`src/rtl/keypad_matrix_scanner.sv`:
```
// 4x4 keypad scanner: row drive, 2-flop bit-line sync, whole-matrix debounce, one key event per press.
// Optional auto-repeat of a held key is built only when KEYPAD_AUTOREPEAT_EN is defined.
module keypad_matrix_scanner #(
    parameter int SCAN_DIV       = 4,
    parameter int DEBOUNCE_SCANS = 3,
    parameter int REPEAT_SCANS   = 32
) (
    input  logic       clk,
    input  logic       rst,
    output logic [3:0] o_word_lines,
    input  logic [3:0] i_bit_lines,
    output logic [3:0] o_key_code,
    output logic       o_key_valid,
    output logic       o_key_held
);
    localparam int               DIV_W      = $clog2(SCAN_DIV);
    localparam logic [DIV_W-1:0] DWELL_LAST = DIV_W'(SCAN_DIV - 1);
    localparam logic [3:0]       DEB_TARGET = 4'(DEBOUNCE_SCANS);

    typedef enum logic [1:0] {S_IDLE, S_PRESSED, S_LOCKED} state_t;

    function automatic logic [3:0] sat_inc4(input logic [3:0] v);
        return (v == 4'hF) ? v : v + 4'd1;
    endfunction

    function automatic logic [3:0] key_index(input logic [15:0] v);
        logic [3:0] idx;
        idx = 4'd0;
        for (int i = 15; i >= 0; i--) begin
            if (v[i]) idx = 4'(i);
        end
        return idx;
    endfunction

    logic [3:0]       r_sync_p0, r_sync_p1;
    logic [DIV_W-1:0] r_dwell;
    logic [1:0]       r_row;
    logic [3:0]       r_word_lines;
    logic [11:0]      r_snap;
    logic [15:0]      r_prev, r_stable;
    logic [3:0]       r_stable_cnt;
    state_t           r_state, w_state_next;
    logic [3:0]       r_key_code, w_key_code_next;
    logic             r_key_valid, w_key_valid_next;

    logic        w_sample, w_scan_done;
    logic [1:0]  w_row_next;
    logic [15:0] w_full_snap;
    logic [3:0]  w_cnt_next;
    logic [4:0]  w_pop;
    logic        w_single;

    assign w_sample    = (r_dwell == DWELL_LAST);
    assign w_scan_done = w_sample && (r_row == 2'd3);
    assign w_row_next  = w_sample ? r_row + 2'd1 : r_row;
    // Row 3 is never stored: it completes the snapshot straight from the synchronizer.
    assign w_full_snap = {r_sync_p1, r_snap};
    assign w_cnt_next  = (w_full_snap == r_prev) ? sat_inc4(r_stable_cnt) : 4'd1;
    assign w_pop       = 5'($countones(r_stable));
    assign w_single    = (w_pop == 5'd1);

    // Stage p0/p1: bit-line synchronizer, row sequencing and scan debounce
    always_ff @(posedge clk) begin
        if (rst) begin
            r_sync_p0    <= '0;
            r_sync_p1    <= '0;
            r_dwell      <= '0;
            r_row        <= '0;
            r_word_lines <= 4'b0001;
            r_snap       <= '0;
            r_prev       <= '0;
            r_stable     <= '0;
            r_stable_cnt <= '0;
        end else begin
            r_sync_p0    <= i_bit_lines;
            r_sync_p1    <= r_sync_p0;
            r_dwell      <= w_sample ? '0 : r_dwell + DIV_W'(1);
            r_row        <= w_row_next;
            r_word_lines <= 4'b0001 << w_row_next;
            if (w_sample) begin
                case (r_row)
                    2'd0:    r_snap[3:0]  <= r_sync_p1;
                    2'd1:    r_snap[7:4]  <= r_sync_p1;
                    2'd2:    r_snap[11:8] <= r_sync_p1;
                    default: ;
                endcase
            end
            if (w_scan_done) begin
                r_prev       <= w_full_snap;
                r_stable_cnt <= w_cnt_next;
                if (w_cnt_next >= DEB_TARGET) r_stable <= w_full_snap;
            end
        end
    end

`ifdef KEYPAD_AUTOREPEAT_EN
    localparam int               REP_W    = $clog2(REPEAT_SCANS) + 1;
    localparam logic [REP_W-1:0] REP_LAST = REP_W'(REPEAT_SCANS - 1);

    logic             r_scan_done_p1;
    logic [REP_W-1:0] r_rep_cnt;
    logic             w_repeat_fire;

    // Counted one cycle late so repeats line up with the stable-state update.
    assign w_repeat_fire = r_scan_done_p1 && (r_rep_cnt == REP_LAST);

    always_ff @(posedge clk) begin
        if (rst) begin
            r_scan_done_p1 <= 1'b0;
        end else begin
            r_scan_done_p1 <= w_scan_done;
        end
        if (rst || r_state != S_PRESSED || w_state_next != S_PRESSED) begin
            r_rep_cnt <= '0;
        end else if (r_scan_done_p1) begin
            r_rep_cnt <= w_repeat_fire ? '0 : r_rep_cnt + REP_W'(1);
        end
    end
`else
    logic w_repeat_fire;
    logic w_unused_repeat;
    assign w_repeat_fire   = 1'b0;
    assign w_unused_repeat = (REPEAT_SCANS > 0);
`endif

    always_comb begin
        w_state_next     = r_state;
        w_key_valid_next = 1'b0;
        w_key_code_next  = r_key_code;
        case (r_state)
            S_IDLE: begin
                if (w_single) begin
                    w_state_next     = S_PRESSED;
                    w_key_valid_next = 1'b1;
                    w_key_code_next  = key_index(r_stable);
                end else if (w_pop >= 5'd2) begin
                    w_state_next = S_LOCKED;
                end
            end
            S_PRESSED: begin
                if (w_pop == 5'd0) begin
                    w_state_next = S_IDLE;
                end else if (!w_single || r_stable != (16'd1 << r_key_code)) begin
                    w_state_next = S_LOCKED;
                end else if (w_repeat_fire) begin
                    w_key_valid_next = 1'b1;
                end
            end
            S_LOCKED: begin
                if (w_pop == 5'd0) w_state_next = S_IDLE;
            end
            default: w_state_next = S_IDLE;
        endcase
    end

    // Stage p2: key event registers
    always_ff @(posedge clk) begin
        if (rst) begin
            r_state     <= S_IDLE;
            r_key_code  <= 4'd0;
            r_key_valid <= 1'b0;
        end else begin
            r_state     <= w_state_next;
            r_key_code  <= w_key_code_next;
            r_key_valid <= w_key_valid_next;
        end
    end

    assign o_word_lines = r_word_lines;
    assign o_key_code   = r_key_code;
    assign o_key_valid  = r_key_valid;
    assign o_key_held   = (r_state == S_PRESSED);
endmodule

```
`config.mk`:
```
export PLATFORM = asap7
export DESIGN_NAME = keypad_matrix_scanner
export DESIGN_NICKNAME = d
export VERILOG_FILES = /design/src/rtl/keypad_matrix_scanner.sv
export SDC_FILE = /design/constraint.sdc
export NUM_CORES = 1
export LEC_CHECK = 0
export ABC_AREA = 1
export BUFFER_PORTS_ARGS = -buffer_cell BUFx2_ASAP7_75t_R
export CAP_MARGIN = 20
export CORE_UTILIZATION = 65
export CORNER = BC
export DETAILED_ROUTE_END_ITERATION = 16
export GPL_ROUTABILITY_DRIVEN = 0
export PLACE_DENSITY = 0.87
export SLEW_MARGIN = 25
export SYNTH_ARGS = -nofsm -noshare
export SYNTH_HDL_FRONTEND = slang
export SYNTH_SLANG_ARGS = --single-unit
```
`constraint.sdc`:
```
# times in ps, capacitances in fF
create_clock -name clk -period 1270 [get_ports clk]
set_input_delay 127 -clock clk [delete_from_list [all_inputs] [get_ports clk]]
set_output_delay 127 -clock clk [all_outputs]
set_load 0.5 [all_outputs]
```
; Yosys cells after proc, flatten, opt, wreduce, memory -nomap -nowiden
; Index checks and enable logic that the tools add are counted.
[classes]
bitwise = 1
n_reduce_logical = 14
n_mux = 26
eq_ne = 13
n_lt_le_gt_ge = 2
add_sub_neg = 18
shifts = 2
[op_table]
columns = operator, count
row1 = $mux 4, 18
row2 = $add 1x1->2, 8
row3 = $eq 16x16->1, 1
row4 = $ne 16x16->1, 1
row5 = $shl 1x4->16 const A, 1
row6 = $add 2x2->3, 4
row7 = $mux 2, 6
row8 = $reduce_and 2->1, 5
row9 = $add 3x3->4, 2
row10 = $eq 2x2->1 const B, 4
row11 = $pmux 2 s3, 1
row12 = $add 4x4->5, 1
row13 = $eq 5x1->1 const B, 1
row14 = $ge 5x2->1 const B, 1
row15 = $logic_not 5->1, 1
row16 = $add 2x1->2 const B, 2
row17 = $add 4x1->4 const B, 1
row18 = $eq 2x1->1 const B, 2
row19 = $eq 4x4->1 const B, 1
row20 = $ge 4x2->1 const B, 1
row21 = $logic_not 2->1, 2
row22 = $reduce_or 2->1, 2
row23 = $shl 1x2->4 const A, 1
row24 = $ne 3x1->1 const B, 1
row25 = other kinds (8), 8
[word_totals]
regBits = 71
word_cells = 90
input_bits = 6
output_inout_bits = 10

; Logic depth before layout (Yosys ltp)
; Gate-level depths: netlist (run 1).
[depth]
word_depth = 16
depth_mapped = 19
ltp_nobuf = 18

; Worst setup path before layout (run 1)
; OpenSTA, ideal clock, no wires.
[synth_timing]
kind = register -> register
start = register r_stable[1]
end = register r_key_code[0] (netlist: o_key_code[0])
setup_slack_ps = 805.0
setup_time_ps = 15.4
arrival_ps = 449.6
synth_period_minus_slack_ps = 465.0
t_required_ps = 1254.6
n_path_buf = 0
path_stages_with_launch = 18
cell_sequence = DFFHQNx1 > INVx1 > FAx1 > FAx1 > INVx1 > FAx1 > INVx1 > FAx1 > INVx1 > FAx1 > INVx1 > OAI21x1 > NAND2x1 > OAI21x1 > NOR2x1 > NAND2x2 > AO21x1 > AOI21x1
[synth_via]
elab_chain_len = 6
word_cells_on_any_way = 8
classes_between = add/sub: 4 / eq/ne: 1 / mux: 2 / reduce/logical: 1
[synth_rtl]
columns = element, line
row1 = "start, declared", 40  ; logic [15:0] r_prev, r_stable;
row2 = "start signal, assigned", 91  ; if (w_cnt_next >= DEB_TARGET) r_stable <= w_full_snap;
row3 = $add 1x1->2 (not written as such), 59  ; assign w_pop = 5'($countones(r_stable));
row4 = $add 2x2->3 (not written as such), 59
row5 = $add 3x3->4 (not written as such), 59
row6 = $add 4x4->5 (not written as such), 59
row7 = $eq 5x1->1, 60  ; assign w_single = (w_pop == 5'd1);
row8 = $reduce_and 2->1 (no line), n/a
row9 = "end signal, assigned", 164  ; r_key_code <= w_key_code_next;
row10 = "end, declared", 43  ; logic [3:0] r_key_code, w_key_code_next;
; Parallel ways exist; a longest one is shown, timed or not.
; A chain may end at the register's enable or synchronous reset.

; Worst setup path after layout (run 1)
[layout_timing]
start = register r_stable[9]
end = register r_key_code[0] (netlist: o_key_code[0])
[layout_via]
elab_chain_len = 10
word_cells_on_any_way = 16
classes_between = add/sub: 4 / eq/ne: 1 / mux: 10 / reduce/logical: 1
[layout_rtl]
columns = element
row1 = "parallel branches: the longest is 10 deep, another holds $add 4x4->5"
; Parallel ways; which one is timed is not known.

==> out/results.tsv, run 1 <==
metric	value	unit
Mapped Cells	499	
sequential area share after synthesis	0.3169	
Antenna Cells	0	
Area growth syn-to-layout	3.214	%
Core Rows	36	
Initial Util	0.6728	
Setup crit end kind	register	
core area	97.10	um2
Die Width	12.03	um
M4 Wirelength	75	um
syn nets	515	
PortBufs	15	
clock sinks	71	
# hold bufs at CTS	0	
fin area	67.43	um2
count of cell types in the netlist	35	
CTS buffer count	9	
Hold Vio Cnt, Final	0	
CTS-repair resized insts	0	
max-cap check violation count	0	
Slew @ Worst Pin	191.1	ps
setup total negative slack	0	ps
Vias	3913	
VDD IR-drop max	0.8138	mV
Syn Area/Cell	0.1309	um2
die height	12.03	um
Tot GR Track Use	0.08735	
critical path class	reg -> reg	
M3 Routed Length	518	um
worst-path fanout max	8	
Worst R2R Path Depth	17	
clock root buffer	BUFx2	
gr ovfl total	0	
Synth warnings	1	
Final min period	521.4	ps
Post-CTS Setup Inserts	0	
H-tree depth	3	
full die area	144.6	um2
Clk Latency, worst-skew pair	48	ps
pwr/cell area	2180	mW/mm2
Clock Skews	4.079	ps
RR Endpoint	o_key_code[0]	
DRT Pass-1 Iters	4	
Seq cells post-synth	71	
first-pass GRT wire length	1699	um
Hold Path Class	reg -> reg	
Avg WL per Cell	1.709	um
initial DRC count	97	
WL final	979	um
vias in the first global route	3848	
final period utilization	0.4105	
Max Clk Rate	1.918	GHz
status	finished clean	
mapped cell area	65.33	um2
placement-stage cell area	66.02	um2
# setup viols final	0	
post-route ant nets	0	
r2r setup slk	749	ps
hold path endpoint	r_sync_p1[3]	
number of I/O pins	16	
M2 wire length	372	um
Worst EP arrival	560	ps
CTS tree	done	
worst hold start	r_sync_p0[3]	
largest net degree at the start of global routing	51	
worst hold stages	1	
RSZ-0062 raised after global routing	false	
Clock Pin Slew Worst Setup and Hold Paths	28	ps
DP Wirelength	767	um
share of cells above drive strength 1	0.2216	
Max transition margin	0.4028	
maximum clock insertion buffer count	2	
fin. max-slew vios	0	
reg-to-reg critical path startpoint	r_stable[9]	
Setup crit start kind	register	
Total Nets Final	512	
DR DRC count	0	
vias per cell	6.829	
Worst EP required	1308	ps
Leak	0.04527	uW
-- registers in the layout, summed over array words and instances, names as in the netlist --
| signal | cells |
|---|---|
| r_stable_cnt | 4 |
| r_prev | 16 |
| r_state | 2 |
| r_sync_p0 | 4 |
| r_stable | 16 |
| r_sync_p1 | 4 |
| o_key_valid | 1 |
| r_dwell | 2 |
| o_word_lines | 4 |
| r_row | 2 |
| o_key_code | 4 |
| r_snap | 12 |
-- metal layers --
metal  share of wire  track usage
M4             0.077      0.02281
M5             0.012      0.01936
M7                 0            0
M3              0.53       0.1894
M6                 0            0
M2              0.38       0.1906
-- final cells by class --
type                       count  area [um2]
multi-input combinational    316       37.84
clock buffer                  12       1.079
tap                           72       2.100
clock inverter                 4      0.3353
sequential                    71       20.70
fill                         488       29.67
inverter                      80       3.732
timing repair buffer          18       1.648
-- worst max-delay path by stage --
stage | from | end | slack [ps] | cells after the start
final | r_stable[9] | o_key_code[0] | 749 | 17
after global routing | r_stable[9] | o_key_code[2] | 726 | 17
after CTS | r_stable[9] | o_key_code[0] | 750 | 17
after detailed placement | r_stable[9] | o_key_code[1] | 750 | 17
after global placement | r_stable[9] | o_key_code[2] | 764 | 17
after floorplan | r_stable[1] | o_key_code[0] | 805 | 17
-- kinds of logic after synthesis --
family,synth area share
xor+xnor,0.08279
simple gates,0.2410
fa+ha+maj,0.03124
flops,0.3169
compound gates,0.2241
buf+inv,0.1040
-- report_power, final --
group          switching [uW]  internal, uW  leakage, uW
Combinational            5.01          3.95       0.0326
Sequential               1.39          85.3       0.0116
Clock                    31.6          19.7     0.000995
Total                    38.0           109       0.0453
-- stage by stage --
stage / total power (uW) / std cells / hold WS [ps] / worst slack [ps] / utilization
6_report: 147.0 / 573 / 34.29 / 748.6 / 0.6944
5_1_grt: 150.4 / 573 / 34.90 / 725.8 / 0.6944
4_1_cts: 147.5 / 573 / 34.15 / 749.6 / 0.6944
3_5_place_dp: 99.04 / 557 / 33.07 / 749.6 / 0.6799
3_3_place_gp: 98.88 / 554 / 32.96 / 764.4 / 0.6742
2_1_floorplan: 98.23 / 499 / 32.82 / 805.0 / -
-- layout by cell type, fill, tap and decap left out, types with 2 or more instances in the layout --
master	n
AND2x2	17
AND3x1	10
AND4x1	16
AO21x1	27
AOI211x1	2
AOI21x1	53
BUFx10	2
BUFx2	25
DFFHQNx1	71
FAx1	10
INVx1	73
INVx2	4
INVx3	4
NAND2x1	39
NAND2x2	2
NAND3x1	9
NAND3x2	10
NOR2x1	30
NOR3x1	2
OA211x2	14
OAI21x1	34
OR4x1	5
XNOR2x1	4
XNOR2x2	5
XOR2x1	4
XOR2x2	20
-- Yosys cell counts --
| library cell | n | area share |
|---|---|---|
| AND4x1 | 16 | 0.025 |
| BUFx3 | 4 | 0.0054 |
| INVx2 | 4 | 0.0036 |
| AOI21x1 | 53 | 0.095 |
| INVx3 | 1 | 0.0011 |
| BUFx12f | 1 | 0.0040 |
| NOR2x2 | 1 | 0.0022 |
| FAx1 | 10 | 0.031 |
| OAI21x1 | 34 | 0.061 |
| AOI22x1 | 1 | 0.0022 |
| BUFx8 | 1 | 0.0027 |
| XNOR2x2 | 5 | 0.012 |
| NAND3x2 | 10 | 0.045 |
| BUFx6f | 4 | 0.0089 |
| OR4x1 | 5 | 0.0078 |
| AOI211x1 | 2 | 0.0054 |
| DFFHQNx1 | 71 | 0.32 |
| NOR2x1 | 30 | 0.040 |
| BUFx4f | 2 | 0.0036 |
| AND2x2 | 17 | 0.023 |
| OR2x2 | 1 | 0.0013 |
| AND3x1 | 10 | 0.013 |
| AO21x1 | 27 | 0.036 |
| XNOR2x1 | 4 | 0.011 |
| BUFx2 | 20 | 0.022 |
| NAND2x2 | 2 | 0.0045 |
| XOR2x1 | 4 | 0.011 |
| OA211x2 | 14 | 0.025 |
| NAND3x1 | 9 | 0.022 |
| NAND2x1 | 39 | 0.052 |
| INVx1 | 73 | 0.049 |
| NOR3x1 | 2 | 0.0049 |
| INVx4 | 1 | 0.0013 |
| XOR2x2 | 20 | 0.049 |
| INVx8 | 1 | 0.0022 |
-- critical path: stages (launching register included) --
cell and delay (ps):
DFFHQNx1 59, FAx1 80, INVx1 14, FAx1 15, INVx1 18, FAx1 57, INVx1 15, FAx1 80
INVx1 23, FAx1 25, INVx1 14, OAI21x1 10, NAND2x1 11, OAI21x1 21, NOR2x1 17, NAND2x2 17
AO21x1 22, AOI21x1 10
Note: power is estimated with default switching activity, not from simulation.
==> run 2: changes to the inputs <==
- CORE_UTILIZATION: 65 -> 62
- PLACE_DENSITY: 0.87 -> 0.84
- clock period: 1270 -> 490 ps (I/O delays scaled with it)
==> run 2 against run 1 <==
Die area is 4.0% higher. Utilization down 1.9 points. Worst setup slack got worse by 730 ps. Count of clock-buffer cells in the layout fell by 1. Sequential share of layout area is 0.62 points lower. Design area up 2.1%. Critical path type unchanged. Critical endpoint is now o_key_code[1].
==> out/results.tsv, run 2 (synthesized netlist as in run 1, its figures left out) <==
metric	value	unit	change
status	finished clean		unchanged
delay of the slowest critical-path stage	74	ps	was 80 ps
CTS tree	done		unchanged
Max Clk Rate	2.132	GHz	was 1.918 GHz
number of I/O pins	16		unchanged
initial DRC count	50		was 97
Worst R2R Path Depth	16		was 17
worst-path fanout max	8		unchanged
fin area	68.83	um2	was 67.43 um2
die height	12.27	um	was 12.03 um
slowest cell on the critical path	FAx1		unchanged
Max transition margin	0.4058		was 0.4028
CTS buffer count	9		unchanged
vias per cell	6.580		was 6.829
RR Endpoint	o_key_code[1]		was o_key_code[0]
Final min period	469.1	ps	was 521.4 ps
Total Nets Final	523		was 512
M3 Routed Length	534	um	was 518 um
fin. max-slew vios	0		unchanged
PortBufs	15		unchanged
CP Launch Point	r_stable[0]		was r_stable[9]
H-tree depth	3		unchanged
Slew @ Worst Pin	190.1	ps	was 191.1 ps
Area growth syn-to-layout	5.356	%	was 3.214%
clock root buffer	BUFx2		unchanged
Setup crit start kind	register		unchanged
# hold bufs at CTS	0		unchanged
Setup crit end kind	register		unchanged
Worst EP required	528	ps	was 1308 ps
fill count	516		was 488
Core Rows	37		was 36
post-route ant nets	0		unchanged
pwr/cell area	6052	mW/mm2	was 2180 mW/mm2
pre-CTS worst setup slack	4.173	ps	was 749.6 ps
VDD IR-drop max	2.371	mV	was 0.8138 mV
WL final	967	um	was 979 um
Worst EP arrival	507	ps	was 560 ps
Hold Path Class	in -> reg		was reg -> reg
maximum clock insertion buffer count	2		unchanged
placement-stage cell area	66.57	um2	was 66.02 um2
most frequent cells in the layout	INVx1 (73), DFFHQNx1 (71), AOI21x1 (53)		unchanged
Avg WL per Cell	1.650	um	was 1.709 um
Clk Latency, worst-skew pair	49	ps	was 48 ps
Critical Path End	o_key_code[1]		was o_key_code[0]
M2 wire length	370	um	was 372 um
most used cell along the critical path	FAx1		
DR DRC count	0		unchanged
Die Width	12.27	um	was 12.03 um
final cell count without fillers	586		was 573
DP Wirelength	748.2	um	was 767 um
final period utilization	0.9573		was 0.4105
Clock Pin Slew Worst Setup and Hold Paths	33	ps	was 28 ps
critical path class	reg -> reg		unchanged
clock sinks	71		unchanged
most common cell after layout, fill and taps aside	INVx1		unchanged
max-cap check violation count	0		unchanged
crit-path cells	INVx1 > FAx1 > FAx1 > INVx1 > FAx1 > INVx1 > FAx1 > INVx1 > FAx1 > OAI21x1 > NAND2x1 > OAI21x1 > NOR2x1 > NAND2x2 > AO21x1 > AOI21x1		was FAx1 > INVx1 > FAx1 > INVx1 > FAx1 > INVx1 > FAx1 > INVx1 > FAx1 > INVx1 > OAI21x1 > NAND2x1 > OAI21x1 > NOR2x1 > NAND2x2 > AO21x1 > AOI21x1
full die area	150.4	um2	was 144.6 um2
setup total negative slack	0	ps	unchanged
min setup slack post-route	20.93	ps	was 748.6 ps
first-pass GRT wire length	1699	um	unchanged
Initial Util	0.6408		was 0.6728
r2r setup slk	21	ps	was 749 ps
final cell utilization of the core	0.6751		was 0.6944
Antenna Cells	0		unchanged
core area	102.0	um2	was 97.10 um2
# setup viols final	0		unchanged
Hold Vio Cnt, Final	0		unchanged
Tot GR Track Use	0.08452		was 0.08735
Leak	0.04663	uW	was 0.04527 uW
FF+latch area	20.70	um2	unchanged
reg-to-reg critical path startpoint	r_stable[0]		was r_stable[9]
gr ovfl total	0		unchanged
largest net degree at the start of global routing	51		unchanged
area of the multi-input gates	37.84	um2	unchanged
Largest regs	r_prev: 16 flops, r_stable: 16 flops, r_snap: 12 flops		unchanged
CTS-repair resized insts	0		unchanged
Post-Place Cells	568		was 557
M4 Wirelength	52	um	was 75 um
Vias	3856		was 3913
share of cells above drive strength 1	0.2383		was 0.2216
vias in the first global route	3784		was 3848
Clock Skews	5.648	ps	was 4.079 ps
DRT Pass-1 Iters	3		was 4
## run 2: timing repair
action,4_1_cts,5_1_grt
endpoints found under the hold margin,0,0
setup buffers,0,2
setup endpoints to repair,0,7
## run 2: stage by stage
step | total power, uW | hold slack [ps]
2_1_floorplan | 254.5 | 32.82
3_3_place_gp | 256.2 | 32.98
3_5_place_dp | 256.6 | 33.08
4_1_cts | 418.6 | 7.873
5_1_grt | 425.5 | 4.646
6_report | 416.6 | 8.899
## run 2: how the worst min path moves through the flow
stage,from,to,slack (ps),cells after the start
finish,i_bit_lines[0],r_sync_p0[0],9,2
global route,i_bit_lines[1],r_sync_p0[1],5,2
CTS,i_bit_lines[0],r_sync_p0[0],8,2
detailed placement,r_sync_p0[0],r_sync_p1[0],33,1
global placement,r_sync_p0[1],r_sync_p1[1],33,1
floorplan,r_sync_p0[0],r_sync_p1[0],33,1
## run 2: power by group
part | switching, uW | leakage, uW | internal, uW | total, uW
clock network | 93.1 | 0.00152 | 75.6 | 169
logic | 12.9 | 0.0335 | 10.2 | 23.2
registers | 3.53 | 0.0116 | 221 | 225
## run 2: critical path, delay by kind of cell, from the launching register on
kind / cells / cell delay (ps)
compound gates: 4 / 70
fa+ha+maj: 5 / 225
buf+inv: 4 / 67
flops: 1 / 45
simple gates: 3 / 49
## run 2: layout make-up
class / count / share of cell area
Tap cell: 74 / 0.03135
Timing Repair Buffer: 29 / 0.03368
Clock buffer: 11 / 0.01928
Multi-Input combinational cell: 316 / 0.5497
Inverter: 80 / 0.05423
Sequential cell: 71 / 0.3008
Clock inverter: 5 / 0.01101
## run 2: layer usage
layer  share of wire  track usage  vias up
M7                 0            0        -
M6                 0            0        0
M5             0.010      0.01539        0
M4             0.054      0.02154       14
M3              0.55       0.1867      118
M2              0.38       0.1844     2143
M1                 -            -     1581
==> run 3: changes to the inputs <==
- CORE_ASPECT_RATIO: not set -> 0.6
- CORE_MARGIN: not set -> 1
- GPL_ROUTABILITY_DRIVEN: 0 -> not set
==> run 3 against run 2 <==
Design area fell by 0.66%. Total power is 0.10% lower. Utilization down 1.2 points. Routed wire length rose by 6.6%. Worst hold slack better by 1.4 ps. First-iteration DRC count grew to 2.5 times the previous value. Final cell count is 2.6% lower. Flip-flop and latch count unchanged. Sequential power barely moved. Die area is 0.89% higher. Global-route usage up 0.47 points. Highest routed layer unchanged.
==> out/results.tsv, run 3 (synthesized netlist as in run 1, its figures left out) <==
metric	value	unit	change
Clk Latency, worst-skew pair	48	ps	was 49 ps
M4 Wirelength	109	um	was 52 um
final cell utilization of the core	0.6628		was 0.6751
gr ovfl total	0		unchanged
most common cell after layout, fill and taps aside	INVx1		unchanged
fin. max-slew vios	0		unchanged
status	finished clean		unchanged
internal power	312.4	uW	was 307.0 uW
Final min period	462.2	ps	was 469.1 ps
RR Endpoint	o_key_code[3]		was o_key_code[1]
min setup slack post-route	27.85	ps	was 20.93 ps
sequential cell fraction of total power	0.541		was 0.539
placement-stage cell area	66.31	um2	was 66.57 um2
Final GP Congestion	0.5776		
clock network power share	0.403		was 0.405
Die Width	15.25	um	was 12.27 um
Clock Pin Slew Worst Setup and Hold Paths	19	ps	was 33 ps
pwr/cell area	6086	mW/mm2	was 6052 mW/mm2
Area growth syn-to-layout	4.664	%	was 5.356%
switching part of the total	0.2492		was 0.2630
critical path class	reg -> reg		unchanged
Max transition margin	0.4217		was 0.4058
maximum clock insertion buffer count	2		unchanged
core area	103.2	um2	was 102.0 um2
full die area	151.8	um2	was 150.4 um2
Max Clk Rate	2.164	GHz	was 2.132 GHz
Largest regs	r_prev: 16 flops, r_stable: 16 flops, r_snap: 12 flops		unchanged
crit-path cells	INVx1 > FAx1 > FAx1 > INVx1 > FAx1 > INVx1 > FAx1 > BUFx3 > NOR2x1 > OAI21x1 > INVx1 > OAI21x1 > NOR2x1 > OAI21x1 > NOR2x1 > NAND2x2 > NOR2x1 > AOI211x1		was INVx1 > FAx1 > FAx1 > INVx1 > FAx1 > INVx1 > FAx1 > INVx1 > FAx1 > OAI21x1 > NAND2x1 > OAI21x1 > NOR2x1 > NAND2x2 > AO21x1 > AOI21x1
Hold Path Class	in -> reg		unchanged
worst-path fanout max	8		unchanged
Hold Vio Cnt, Final	0		unchanged
Core Rows	29		was 37
PortBufs	15		unchanged
Setup crit start kind	register		unchanged
fill count	518		was 516
pre-CTS worst setup slack	8.670	ps	was 4.173 ps
# setup viols final	0		unchanged
Crit. path cell count	18		was 16
CTS tree	done		unchanged
clock sinks	71		unchanged
share of cells above drive strength 1	0.2398		was 0.2383
M3 Routed Length	445	um	was 534 um
CTS buffer count	9		unchanged
Antenna Cells	0		unchanged
Slew @ Worst Pin	185.1	ps	was 190.1 ps
H-tree depth	3		unchanged
Vias	4028		was 3856
Worst EP arrival	497	ps	was 507 ps
DRT Pass-1 Iters	4		was 3
largest net degree at the start of global routing	51		unchanged
# hold bufs at CTS	0		unchanged
DP Wirelength	799.7	um	was 748.2 um
Critical Path End	o_key_code[3]		was o_key_code[1]
Avg WL per Cell	1.806	um	was 1.650 um
Setup crit end kind	register		unchanged
Initial Util	0.6333		was 0.6408
WL final	1031	um	was 967 um
clock root buffer	BUFx4		was BUFx2
fin area	68.38	um2	was 68.83 um2
M2 wire length	459	um	was 370 um
Leak	0.04699	uW	was 0.04663 uW
reg-to-reg critical path startpoint	r_stable[3]		was r_stable[0]
vias per cell	7.054		was 6.580
setup total negative slack	0	ps	unchanged
WP buf/inv	5		was 4
delay-heaviest family, CP	adder cells		unchanged
Worst EP required	525	ps	was 528 ps
Psw	103.7	uW	was 109.6 uW
RSZ-0062 raised after global routing	false		
worst hold slack	10.25	ps	was 8.899 ps
max-cap check violation count	0		unchanged
delay of the slowest critical-path stage	66	ps	was 74 ps
initial DRC count	127		was 50
post-route ant nets	0		unchanged
most frequent cells in the layout	INVx1 (73), DFFHQNx1 (71), AOI21x1 (53)		unchanged
r2r setup slk	28	ps	was 21 ps
VDD IR-drop max	2.107	mV	was 2.371 mV
first-pass GRT wire length	1736	um	was 1699 um
vias in the first global route	3764		was 3784
die height	9.951	um	was 12.27 um
Combinational Power Share	0.056		about the same
slowest cell on the critical path	FAx1		unchanged
final period utilization	0.9432		was 0.9573
Tot GR Track Use	0.08918		was 0.08452
Total Nets Final	524		was 523
number of I/O pins	16		unchanged
CP Launch Point	r_stable[3]		was r_stable[0]
Clock Skews	3.703	ps	was 5.648 ps
Worst R2R Path Depth	18		was 16
DR DRC count	0		unchanged
[run 3: cell types whose count changed in the layout (fill, tap and decap cells not counted), sizes merged]
cell / delta
BUF: +1
CKINVDC: -1
INV: +1
[run 3: cell type report]
type,instances,area (um2),share of cell area
inverter,80,3.732,0.05458
timing repair buffer,30,2.522,0.03689
tap,58,1.691,0.02473
clock inverter,5,0.4666,0.006823
multi-input combinational,316,37.84,0.5533
sequential,71,20.70,0.3028
clock buffer,11,1.429,0.02090
[run 3: routing by layer]
metal | vias up | part of all wire | global-route usage
M3 | 201 | 0.43 | 0.1531
M5 | 0 | 0.016 | 0.01616
M7 | - | 0 | 0
M4 | 22 | 0.11 | 0.03116
M1 | 1586 | - | -
M6 | 0 | 0 | 0
M2 | 2219 | 0.45 | 0.2365
[run 3: worst min-delay path by stage]
stage	slack, ps	end	cells after the start	startpoint
after global placement	33	r_sync_p1[2]	1	r_sync_p0[2]
final	10	r_sync_p0[1]	2	i_bit_lines[1]
after detailed placement	33	r_sync_p1[1]	1	r_sync_p0[1]
after global routing	8	r_sync_p0[1]	2	i_bit_lines[1]
after CTS	10	r_sync_p0[2]	2	i_bit_lines[2]
after floorplan	33	r_sync_p1[0]	1	r_sync_p0[0]
[run 3: repair_timing]
action | in CTS | in global routing
setup buffers | 0 | 2
setup endpoints to repair | 0 | 5
resized for setup | 0 | 0
endpoints found under the hold margin | 0 | 0
[run 3: per-stage QoR]
stage / cells / total power [uW]
2_1_floorplan: 499 / 254.5
3_3_place_gp: 552 / 256.3
3_5_place_dp: 553 / 256.7
4_1_cts: 569 / 418.1
5_1_grt: 571 / 424.5
6_report: 571 / 416.1
[run 3: power by group through the flow]
stage | clock, uW | sequential, uW | combinational [uW]
after floorplan | 0 | 232 | 22.6
after global placement | 0 | 233 | 23.0
after detailed placement | 0 | 233 | 23.3
after CTS | 170 | 225 | 23.3
after global routing | 175 | 225 | 24.5
final | 168 | 225 | 23.3
